### src/rtl/mem_access_unit.sv
// Initiator for a single-cycle, word-wide data memory: byte/halfword/word loads and stores,
// with read-modify-write for sub-word stores and sign/zero extension for sub-word loads.
module mem_access_unit #(
   parameter bit ERR_ON_MISALIGN = 1'b1
) (
   input  logic        clk,
   input  logic        rst,
   input  logic        req_valid,
   output logic        req_ready,
   input  logic        req_we,
   input  logic [1:0]  req_size,
   input  logic        req_signed,
   input  logic [31:0] req_addr,
   input  logic [31:0] req_wdata,
   output logic        resp_valid,
   output logic [31:0] resp_rdata,
   output logic        resp_err,
   output logic        mem_we,
   output logic [31:0] mem_addr,
   output logic [31:0] mem_wdata,
   input  logic [31:0] mem_rdata
);

   typedef enum logic [2:0] {
      S_IDLE,
      S_RD,
      S_WR,
      S_RESP,
      S_ERR
   } state_t;

   localparam logic [1:0] SZ_B = 2'b00;
   localparam logic [1:0] SZ_H = 2'b01;
   localparam logic [1:0] SZ_W = 2'b10;
   localparam logic [1:0] SZ_R = 2'b11;

   state_t state_q, state_d;

   logic        we_q, we_d;
   logic [1:0]  size_q, size_d;
   logic        sgn_q, sgn_d;
   logic [1:0]  off_q, off_d;
   logic [15:0] wdata_q, wdata_d;
   logic [31:0] mem_addr_q, mem_addr_d;
   logic [31:0] mem_wdata_q, mem_wdata_d;
   logic [31:0] resp_rdata_q, resp_rdata_d;
   logic        req_bad;

   function automatic logic misaligned(input logic [1:0] size, input logic [1:0] off);
      logic r;
      r = 1'b0;
      if (size == SZ_H && off[0])
         r = 1'b1;
      else if (size == SZ_W && off != 2'b00)
         r = 1'b1;
      return r;
   endfunction

   function automatic logic [1:0] align_off(input logic [1:0] size, input logic [1:0] off);
      logic [1:0] r;
      r = off;
      if (size == SZ_H)
         r = {off[1], 1'b0};
      else if (size == SZ_W)
         r = 2'b00;
      return r;
   endfunction

   function automatic logic [31:0] extract(input logic [31:0] word, input logic [1:0] size,
                                           input logic [1:0] off, input logic sgn);
      logic [7:0]  b;
      logic [15:0] h;
      logic [31:0] r;
      b = word[{off, 3'b000} +: 8];
      h = word[{off[1], 4'b0000} +: 16];
      case (size)
         SZ_B:    r = sgn ? {{24{b[7]}}, b} : {24'h0, b};
         SZ_H:    r = sgn ? {{16{h[15]}}, h} : {16'h0, h};
         default: r = word;
      endcase
      return r;
   endfunction

   function automatic logic [31:0] merge(input logic [31:0] word, input logic [15:0] wdata,
                                         input logic [1:0] size, input logic [1:0] off);
      logic [31:0] r;
      r = word;
      if (size == SZ_B)
         r[{off, 3'b000} +: 8] = wdata[7:0];
      else
         r[{off[1], 4'b0000} +: 16] = wdata;
      return r;
   endfunction

   assign req_bad = (req_size == SZ_R) ||
                    (ERR_ON_MISALIGN && misaligned(req_size, req_addr[1:0]));

   always_comb begin
      state_d      = state_q;
      we_d         = we_q;
      size_d       = size_q;
      sgn_d        = sgn_q;
      off_d        = off_q;
      wdata_d      = wdata_q;
      mem_addr_d   = mem_addr_q;
      mem_wdata_d  = mem_wdata_q;
      resp_rdata_d = 32'h0;
      case (state_q)
         S_IDLE: begin
            if (req_valid) begin
               we_d       = req_we;
               size_d     = req_size;
               sgn_d      = req_signed;
               off_d      = align_off(req_size, req_addr[1:0]);
               wdata_d    = req_wdata[15:0];
               mem_addr_d = {2'b00, req_addr[31:2]};
               if (req_bad) begin
                  state_d = S_ERR;
               end else if (!req_we || req_size != SZ_W) begin
                  state_d = S_RD;
               end else begin
                  state_d     = S_WR;
                  mem_wdata_d = req_wdata;
               end
            end
         end
         S_RD: begin
            if (!we_q) begin
               resp_rdata_d = extract(mem_rdata, size_q, off_q, sgn_q);
               state_d      = S_RESP;
            end else begin
               mem_wdata_d = merge(mem_rdata, wdata_q, size_q, off_q);
               state_d     = S_WR;
            end
         end
         S_WR:    state_d = S_RESP;
         S_RESP:  state_d = S_IDLE;
         S_ERR:   state_d = S_IDLE;
         default: state_d = S_IDLE;
      endcase
   end

   always_ff @(posedge clk) begin
      if (!rst) begin
         state_q      <= S_IDLE;
         mem_addr_q   <= 32'h0;
         mem_wdata_q  <= 32'h0;
         resp_rdata_q <= 32'h0;
      end else begin
         state_q      <= state_d;
         mem_addr_q   <= mem_addr_d;
         mem_wdata_q  <= mem_wdata_d;
         resp_rdata_q <= resp_rdata_d;
      end
   end

   // Request attributes are only meaningful after acceptance, so they carry no reset.
   always_ff @(posedge clk) begin
      we_q    <= we_d;
      size_q  <= size_d;
      sgn_q   <= sgn_d;
      off_q   <= off_d;
      wdata_q <= wdata_d;
   end

   assign req_ready  = (state_q == S_IDLE);
   assign resp_valid = (state_q == S_RESP) || (state_q == S_ERR);
   assign resp_err   = (state_q == S_ERR);
   assign resp_rdata = resp_rdata_q;
   assign mem_we     = (state_q == S_WR);
   assign mem_addr   = mem_addr_q;
   assign mem_wdata  = mem_wdata_q;

endmodule

### config.mk
export PLATFORM = ihp-sg13g2
export DESIGN_NAME = mem_access_unit
export DESIGN_NICKNAME = d
export VERILOG_FILES = /design/src/rtl/mem_access_unit.sv
export SDC_FILE = /design/constraint.sdc
export NUM_CORES = 1
export LEC_CHECK = 0
export ABC_AREA = 1
export ABC_CLOCK_PERIOD_IN_PS = 1100
export BUFFER_PORTS_ARGS = -buffer_cell sg13g2_buf_2
export CAP_MARGIN = 10
export CORE_MARGIN = 20
export CORE_UTILIZATION = 45
export DETAILED_ROUTE_END_ITERATION = 6
export MAX_ROUTING_LAYER = Metal4
export PLACE_DENSITY = 0.8
export SLEW_MARGIN = 30
export SYNTH_ARGS = -nofsm -noshare
export SYNTH_HDL_FRONTEND = slang
export SYNTH_SLANG_ARGS = --single-unit
### constraint.sdc
create_clock -name clk -period 1.1 [get_ports clk]
set_input_delay 0.11 -clock clk [delete_from_list [all_inputs] [get_ports clk]]
set_output_delay 0.11 -clock clk [all_outputs]
set_load 0.05 [all_outputs]
==> results.cfg, run 1 <==
[sta]
drv_fanout = 1
worst_pin_slew_ns = 0.214
min_period_over_period = 1.06
maxSlewHeadroom = 0.915
fin_ws_ns = -0.0705
drv_slew = 0
min_period_ns = 1.17
skew_ns = 0.00498
fmax_ghz = 0.854
setup_violations = 52
hold_viol_final = 0
rsz0062_at_grt = yes

[global_routing]
grt_use_total = 0.154
grt_pass1_wl_um = 54300
grt_pass1_vias = 7625
antenna_found_initial = 0
grt_overflow = 0
grt_start_max_net_pins = 17

[floorplan]
rows = 43
design.core.area_mm2 = 0.0273
dieWidth_um = 208
start_util = 0.468
floorplan.tapcells = 0
die_y_um = 208
die_area_mm2 = 0.0435
ios = 203

[critical_path]
slowest_delay_ns = 0.20
endpoint_kind = flop
start_kind = flop
worstPathMaxFanout = 8
critical_path_class = flop to flop
cp.required_ns = 1.35
crit_top_cell = nand2_2
critPathSlowestCell = dfrbpq_2
arrival_ns = 1.42
crit_path_cell_trace = inv_2, nor3_2, buf_2, nand2_2, nand2_2, nand2_2, buf_8, buf_8, nand2b_1, nand2_2, nor2_2

[cts]
clock_path_buffers = 3
clock-root-buffer = buf_8
cts.clk_slew.worst_paths_ns = 0.02
clkLatencyLatePin_ns = 0.37
cts_tree = built
h-tree-depth = 5
cts_buffers = 49
clock_sinks = 119

[detailed_routing]
drtPass1Iterations = 4
drtIter0Drc = 529
wl_metal2_um = 19500
vias = 7840
drc_errors = 0
ant_nets = 0
routed-wl-metal4_um = 2310
vias_per_cell = 5.46
drt_wl_total_um = 37300
metal3_length_um = 15500
wl_per_cell_um = 26.0

[logic_synthesis]
synth_compound_area_frac = 0.178
ys_warn_count = 1
syn_inst = 883
ys_ff_latch = 119
yosys.area_share.simple = 0.251
yosysUniqueCellTypes = 30
syn_area_mm2 = 0.0128
synthXorXnorAreaFrac = 0
synth-seq-area-share = 0.456
synth_comb_area_leader = simple AND/OR/NAND/NOR gates
syn_avg_cell_area_um2 = 14.5
synth-main-ff-cell = dfrbpq_1
synth.mux.area_fraction = 0.00142

[placement]
io_buffers = 200
place_area_mm2 = 0.0159
place.gp.congestion = 0.749
hpwl_um = 26500

[job]
drv_cap = 0

[pwr]
p_total_mw = 16.9
max-vdd-ir-drop_v = 0.0184
powerDensity_mw_per_mm2 = 853
p_leak_nw = 671

[final_layout]
antenna_cells = 0
final_cell_mix = buf_2 (225), nand2_1 (153), tiehi (119)
drive_gt1_frac = 0.331
layout_commonest_cell = buf_2
final_nets = 1532
area_growth_pct = 54.6
fillers = 1173
stdcell_area_mm2 = 0.0198

[run_status]
violations = fanout limit, setup timing
outcome = complete, but fails checks

[min_path]
hold_class = input pin to flop
[cell families (layout without fill, tap and decap cells)]
logic type,count (synthesis),after routing
muxes,1,1
AOI/OAI and AO/OA,240,240
other,2,121
buffers and inverters,147,581
DFF,119,119
and+or+nand+nor,374,374
[power breakdown]
part	internal (mW)	switching (mW)
Sequential	6.50	0.205
Combinational	1.64	2.44
Clock	4.33	1.74
[final cells by class]
cell class | instances | area [um^2] | area share
sequential | 119 | 5840 | 0.296
multi-input combinational | 615 | 5780 | 0.293
timing repair buffer | 440 | 5230 | 0.265
clock buffer | 49 | 1500 | 0.0761
tie | 121 | 878 | 0.0445
inverter | 83 | 474 | 0.0240
clock inverter | 9 | 49.0 | 0.00248
[routing by layer]
| metal | GRT usage | vias up | part of all wire |
|---|---|---|---|
| Metal3 | 0.163 | 355 | 0.41 |
| Metal2 | 0.293 | 3543 | 0.52 |
| Metal1 | - | 3942 | - |
| Metal4 | 0.00402 | 0 | 0.062 |
| Metal5 | - | - | 0 |
[per-stage QoR]
stage | setup WS (ns) | instances | hold WS (ns) | setup TNS, ns | utilization
2_1_floorplan | -0.150 | 1002 | 0.209 | -11.24 | -
5_1_grt | -0.144 | 1436 | 0.00682 | -6.54 | 0.723
6_report | -0.0705 | 1436 | 0.0249 | -1.53 | 0.723
3_3_place_gp | -0.00312 | 1264 | 0.273 | -0.00312 | 0.584
4_1_cts | -0.0484 | 1421 | 0.00279 | -0.336 | 0.702
3_5_place_dp | -0.0515 | 1264 | 0.275 | -0.629 | 0.584
[synthesized netlist by cell type (2+ instances only)]
master    instances  share of area
buf_4             2         0.0023
nor2b_1           2         0.0014
inv_2             4         0.0023
nand2_2          14          0.012
nor3_2            3         0.0038
buf_2            14         0.0099
nor2_2           15          0.013
a22oi_1          21          0.018
buf_16            3          0.011
buf_8            21          0.039
nor3_1           11         0.0078
dfrbpq_1        119           0.46
a21oi_2          10          0.011
nand2b_2         28          0.032
o21ai_1          95          0.067
buf_1            24          0.014
a21oi_1         113          0.080
nand3_1          33          0.023
nand2b_1         37          0.026
nand2_1         165          0.094
nor2_1           63          0.036
inv_1            78          0.033
[critical path, delay by kind of cell, from the launching register on]
kind                   cells  cell delay [ns]
buffers and inverters      4             0.37
DFF                        1             0.20
and+or+nand+nor            7             0.48
[worst paths after layout]
check	from	endpoint	slack [ns]	cells past startpoint
max	state_q[0]$_SDFFE_PN0P_	mem_wdata[24]$_SDFFE_PN0P_	-0.07	11
min	req_wdata[19]	mem_wdata[19]$_SDFFE_PN0P_	0.02	5
max reg2reg	state_q[0]$_SDFFE_PN0P_	mem_wdata[24]$_SDFFE_PN0P_	-0.07	11
min reg2reg	wdata_q[15]$_DFFE_PP_	wdata_q[15]$_DFFE_PP_	0.33	2
[what timing repair did]
action | CTS | global route
setup buffers | 18 | 19
endpoints found under the hold margin | 83 | 0
gates resized for setup | 39 | 88
setup endpoints to repair | 44 | 95
pin swaps | 8 | 18
hold buffers | 81 | 0
[registers in the layout (all words and copies together), names as in the netlist]
| register | cells |
|---|---|
| off_q | 2 |
| sgn_q | 1 |
| wdata_q | 16 |
| mem_addr | 30 |
| we_q | 1 |
| size_q | 2 |
| mem_wdata | 32 |
| resp_rdata | 32 |
| state_q | 3 |
(Power assumes the default switching activity.)
==> run 2, diff against run 1 <==
--- a/config.mk
+++ b/config.mk
@@ -10,10 +10,10 @@
 export BUFFER_PORTS_ARGS = -buffer_cell sg13g2_buf_2
 export CAP_MARGIN = 10
 export CORE_MARGIN = 20
-export CORE_UTILIZATION = 45
+export CORE_UTILIZATION = 50
 export DETAILED_ROUTE_END_ITERATION = 6
 export MAX_ROUTING_LAYER = Metal4
-export PLACE_DENSITY = 0.8
+export PLACE_DENSITY = 0.86
 export SLEW_MARGIN = 30
 export SYNTH_ARGS = -nofsm -noshare
 export SYNTH_HDL_FRONTEND = slang
==> run 2 against run 1 <==
Sequential share of layout area up 0.30 points. Sequential cell count did not move. Highest routed layer unchanged. Routed wire length increased by 6.1%. Count of clock-buffer cells in the layout rose by 1. The flow still finishes with violations (fanout limit, setup timing). First-iteration DRC count grew 20%. Global-route usage is 2.1 points higher. Combinational power about the same. Critical endpoint is now mem_wdata[18]$_SDFFE_PN0P_. Utilization grew 6.8 points.
==> results.cfg, run 2 (synthesized netlist as in run 1, its figures left out) <==
[run_status]
outcome = complete, but fails checks
violations = fanout limit, setup timing

[final_layout]
final_cell_mix = buf_2 (232), nand2_1 (147), tiehi (119)
fillers = 881
layout_commonest_cell = buf_2
final_core_util = 0.792
antenna_cells = 0
final-seq-area_mm2 = 0.00584
drive_gt1_frac = 0.332
area_growth_pct = 53.0
final_nets = 1518
multiInputGateArea_mm2 = 0.00580

[sta]
setup_violations = 55
maxSlewHeadroom = 0.916
hold_slack_ns = 0.0283
fmax_ghz = 0.840
skew_ns = 0.0103
worst_pin_slew_ns = 0.211
min_period_over_period = 1.08
drv_fanout = 1
hold_viol_final = 0
drv_slew = 0
fin_ws_ns = -0.0905
min_period_ns = 1.19
rsz0062_at_grt = yes

[critical_path]
start_kind = flop
crit_end = mem_wdata[18]$_SDFFE_PN0P_
crit_path_cell_trace = nor3_2, inv_1, nor2_2, inv_2, nand2_2, buf_2, buf_4, nor2_1, nor2_1
ff2ff_path_depth = 9
critical_path_buf_inv_count = 4
cp.required_ns = 1.33
slowest_delay_ns = 0.20
critPathSlowestCell = dfrbpq_2
critPathLaunch = state_q[1]$_SDFFE_PN0P_
cp_top_family = simple AND/OR/NAND/NOR gates
worstPathMaxFanout = 8
rrSetupSlack_ns = -0.09
endpoint_kind = flop
timing.rr.end = mem_wdata[18]$_SDFFE_PN0P_
arrival_ns = 1.42
crit_top_cell = nor2_1
critical_path_class = flop to flop
path_depth = 9
r2r-start = state_q[1]$_SDFFE_PN0P_

[pwr]
p_leak_nw = 533
powerDensity_mw_per_mm2 = 867
max-vdd-ir-drop_v = 0.0107

[job]
drv_cap = 0

[cts]
cts_tree = built
cts.clk_slew.worst_paths_ns = 0.02
clock-root-buffer = buf_8
clock_sinks = 119
clkLatencyLatePin_ns = 0.37
cts_buffers = 49
h-tree-depth = 5
clock_path_buffers = 3

[detailed_routing]
drc_errors = 0
vias_per_cell = 5.82
ant_nets = 0
wl_per_cell_um = 27.8
drt_wl_total_um = 39600
drtPass1Iterations = 5
drtIter0Drc = 635
vias = 8275

[floorplan]
floorplan.tapcells = 0
start_util = 0.517
die_area_mm2 = 0.0399
design.core.area_mm2 = 0.0247
rows = 41
ios = 203
die_y_um = 200
dieWidth_um = 200

[global_routing]
grt_use_metal3 = 0.177
antenna_found_initial = 0
grt_overflow = 0
grt_pass1_vias = 7874
grt-busiest-layer = Metal2
grt_use_total = 0.176
grt_util_metal2 = 0.331
metal4_usage = 0.0196
grt_start_max_net_pins = 17
grt_pass1_wl_um = 57300

[placement]
io_buffers = 200
hpwl_um = 26200
dp_slack_ns = -0.0338
place.gp.congestion = 0.758

[min_path]
hold_class = input pin to flop
==> run 2: worst min path at each step <==
stage / slack [ns] / depth (start not counted) / startpoint / end
after global placement: 0.27 / 3 / req_addr[24] / mem_addr[22]$_SDFFE_PN0P_
after CTS: 0.009 / 4 / req_wdata[30] / mem_wdata[30]$_SDFFE_PN0P_
after detailed placement: 0.28 / 3 / req_addr[13] / mem_addr[11]$_SDFFE_PN0P_
after global routing: 0.03 / 3 / mem_rdata[8] / resp_rdata[8]$_SDFF_PP0_
final: 0.03 / 5 / req_wdata[19] / mem_wdata[19]$_SDFFE_PN0P_
after floorplan: 0.21 / 2 / req_wdata[0] / wdata_q[0]$_DFFE_PP_
==> run 2: power by group <==
| group | internal, mW | switching (mW) |
|---|---|---|
| Combinational | 1.57 | 2.54 |
| Clock | 4.34 | 1.80 |
| Sequential | 6.50 | 0.212 |
==> run 2: tightest hold or removal path: stages <==
cell and delay, ns:
buf_2 0.06, nand2_1 0.04, nand2_1 0.05, nor2_1 0.06, nor2_1 0.04
==> run 2: metal layers <==
layer   up-vias  wire, um
Metal2     3805     20000
Metal3      559     15800
Metal1     3911         -
Metal4        0      3790
Metal5        -         0
==> run 2: timing repair <==
item / 4_1_cts / 5_1_grt
pin swaps: 8 / 17
endpoints found under the hold margin: 82 / 0
setup buffers: 17 / 9
hold buffers: 80 / 0
endpoints found under the setup margin: 57 / 106
resized for setup: 53 / 68
==> run 2: area by class of cell <==
| type | instances | area share |
|---|---|---|
| clock buffers | 50 | 0.0773 |
| flip-flops and latches | 119 | 0.299 |
| repair buffers | 426 | 0.256 |
| tie cells | 121 | 0.0449 |
| multi-input cells | 615 | 0.297 |
| inverters | 83 | 0.0240 |
| clock inverters | 9 | 0.00251 |
==> run 2: metrics by stage <==
stage          total power [mW]  area [um^2]  setup TNS, ns  std cells
2_1_floorplan              9.13        13600         -11.24       1002
3_3_place_gp               10.0        15800              0       1262
3_5_place_dp               10.1        15800         -0.499       1262
4_1_cts                    16.5        19100          -1.17       1418
5_1_grt                    17.5        19500          -9.59       1423
6_report                   17.0        19500          -2.17       1423
==> run 3, diff against run 2 <==
--- a/config.mk
+++ b/config.mk
@@ -14,6 +14,7 @@
 export DETAILED_ROUTE_END_ITERATION = 6
 export MAX_ROUTING_LAYER = Metal4
 export PLACE_DENSITY = 0.86
+export RECOVER_POWER = 25
 export SLEW_MARGIN = 30
 export SYNTH_ARGS = -nofsm -noshare
 export SYNTH_HDL_FRONTEND = slang
==> run 3 against run 2 <==
Utilization shrank 0.19 points. Final cell count is the same. The flow still finishes with violations (fanout limit, setup timing). Final area shrank 0.24%. Clock power is essentially flat. Fmax grew 0.30%. Non-clock buffer count is the same. Largest power group unchanged. Critical path depth grew 1. Via count grew 0.25%. Clock skew is essentially flat. Routed wire length is essentially flat. Combinational power is essentially flat.
==> results.cfg, run 3 (synthesized netlist as in run 1, its figures left out) <==
[critical_path]
worstPathMaxFanout = 6
endpoint_kind = flop
cp.required_ns = 1.35
ff2ff_path_depth = 10
start_kind = flop
arrival_ns = 1.43
critical_path_class = flop to flop
rrSetupSlack_ns = -0.09

[cts]
clock-root-buffer = buf_8
clkLatencyLatePin_ns = 0.37
cts.clk_slew.worst_paths_ns = 0.03
clock_sinks = 119
clock_path_buffers = 3
cts_buffers = 49
cts_tree = built
h-tree-depth = 5

[floorplan]
ios = 203
die_area_mm2 = 0.0399
rows = 41
start_util = 0.517
design.core.area_mm2 = 0.0247
floorplan.tapcells = 0
dieWidth_um = 200
die_y_um = 200

[sta]
drv_fanout = 1
min_period_ns = 1.19
rsz0062_at_grt = yes
fmax_ghz = 0.843
min_period_over_period = 1.08
worst_pin_slew_ns = 0.244
drv_slew = 0
setup_violations = 58
hold_viol_final = 0
tns_ns = -2.32
maxSlewHeadroom = 0.903
skew_ns = 0.0104
fin_ws_ns = -0.0869
hold_slack_ns = 0.0279

[detailed_routing]
vias_per_cell = 5.83
vias = 8296
drtIter0Drc = 708
drt_wl_total_um = 39600
drtPass1Iterations = 5
drc_errors = 0
ant_nets = 0
wl_per_cell_um = 27.8

[final_layout]
layout_commonest_cell = buf_2
final_core_util = 0.790
drive_gt1_frac = 0.313
final_nets = 1518
area_growth_pct = 52.6
antenna_cells = 0
stdcell_count = 1423
final_cell_mix = buf_2 (206), nand2_1 (147), tiehi (119)
stdcell_area_mm2 = 0.0195

[pwr]
powerDensity_mw_per_mm2 = 869
p_leak_nw = 532
p_total_mw = 17.0
max-vdd-ir-drop_v = 0.0107

[global_routing]
antenna_found_initial = 0
grt_pass1_wl_um = 57300
grt_start_max_net_pins = 17
grt_use_total = 0.176
grt_pass1_vias = 7874
grt_overflow = 0

[run_status]
outcome = complete, but fails checks
violations = fanout limit, setup timing

[min_path]
hold_class = input pin to flop
hold_depth = 5

[placement]
place.gp.congestion = 0.758
place_area_mm2 = 0.0158
dp_slack_ns = -0.0338
io_buffers = 200
hpwl_um = 26200
place_inst = 1262

[job]
drv_cap = 0
==> run 3: changes by cell type in the layout (fill, tap and decap cells not counted) <==
cell / change
buf_2: -26
buf_1: +26
==> run 3: worst paths after layout <==
| kind | startpoint | endpoint |
|---|---|---|
| worst min-delay path | req_wdata[19] | mem_wdata[19]$_SDFFE_PN0P_ |
| worst min register to register | mem_addr[2]$_SDFFE_PN0P_ | mem_addr[2]$_SDFFE_PN0P_ |
| worst max-delay path | state_q[0]$_SDFFE_PN0P_ | resp_rdata[31]$_SDFF_PP0_ |
| worst max register to register | state_q[0]$_SDFFE_PN0P_ | resp_rdata[31]$_SDFF_PP0_ |
==> run 3: area by class of cell <==
type / count / area (um^2)
multi-input combinational: 615 / 5800
timing repair buffer: 426 / 4960
fill: 900 / 5200
tie: 121 / 878
inverter: 83 / 470
clock inverter: 9 / 49.0
clock buffer: 50 / 1510
sequential: 119 / 5840
==> run 3: layer usage <==
layer / routed length [um] / part of all wire / vias to the layer above / track usage
Metal4: 3910 / 0.099 / 0 / 0.0196
Metal3: 15800 / 0.40 / 569 / 0.177
Metal1: - / - / 3909 / -
Metal2: 19900 / 0.50 / 3818 / 0.331
Metal5: 0 / 0 / - / -
==> run 3: critical path, stage by stage (launching register included) <==
cell and delay [ns]:
dfrbpq_2 0.21, inv_2 0.04, nor3_2 0.14, inv_2 0.09
buf_2 0.10, nor2_2 0.08, nand2_2 0.07, buf_8 0.10
buf_1 0.08, buf_2 0.09, a21oi_1 0.06
==> run 3: timing repair <==
action                                 4_1_cts  5_1_grt
setup buffers                               17        9
setup endpoints to repair                   57      106
pin swaps                                    8       17
resized for setup                           53       68
endpoints found under the hold margin       82        0
hold buffers                                80        0
==> run 3: power by group <==
group	switching (mW)	total, mW	internal (mW)
registers	0.210	6.71	6.50
clock network	1.80	6.14	4.34
logic	2.55	4.11	1.56
total	4.56	17.0	12.4
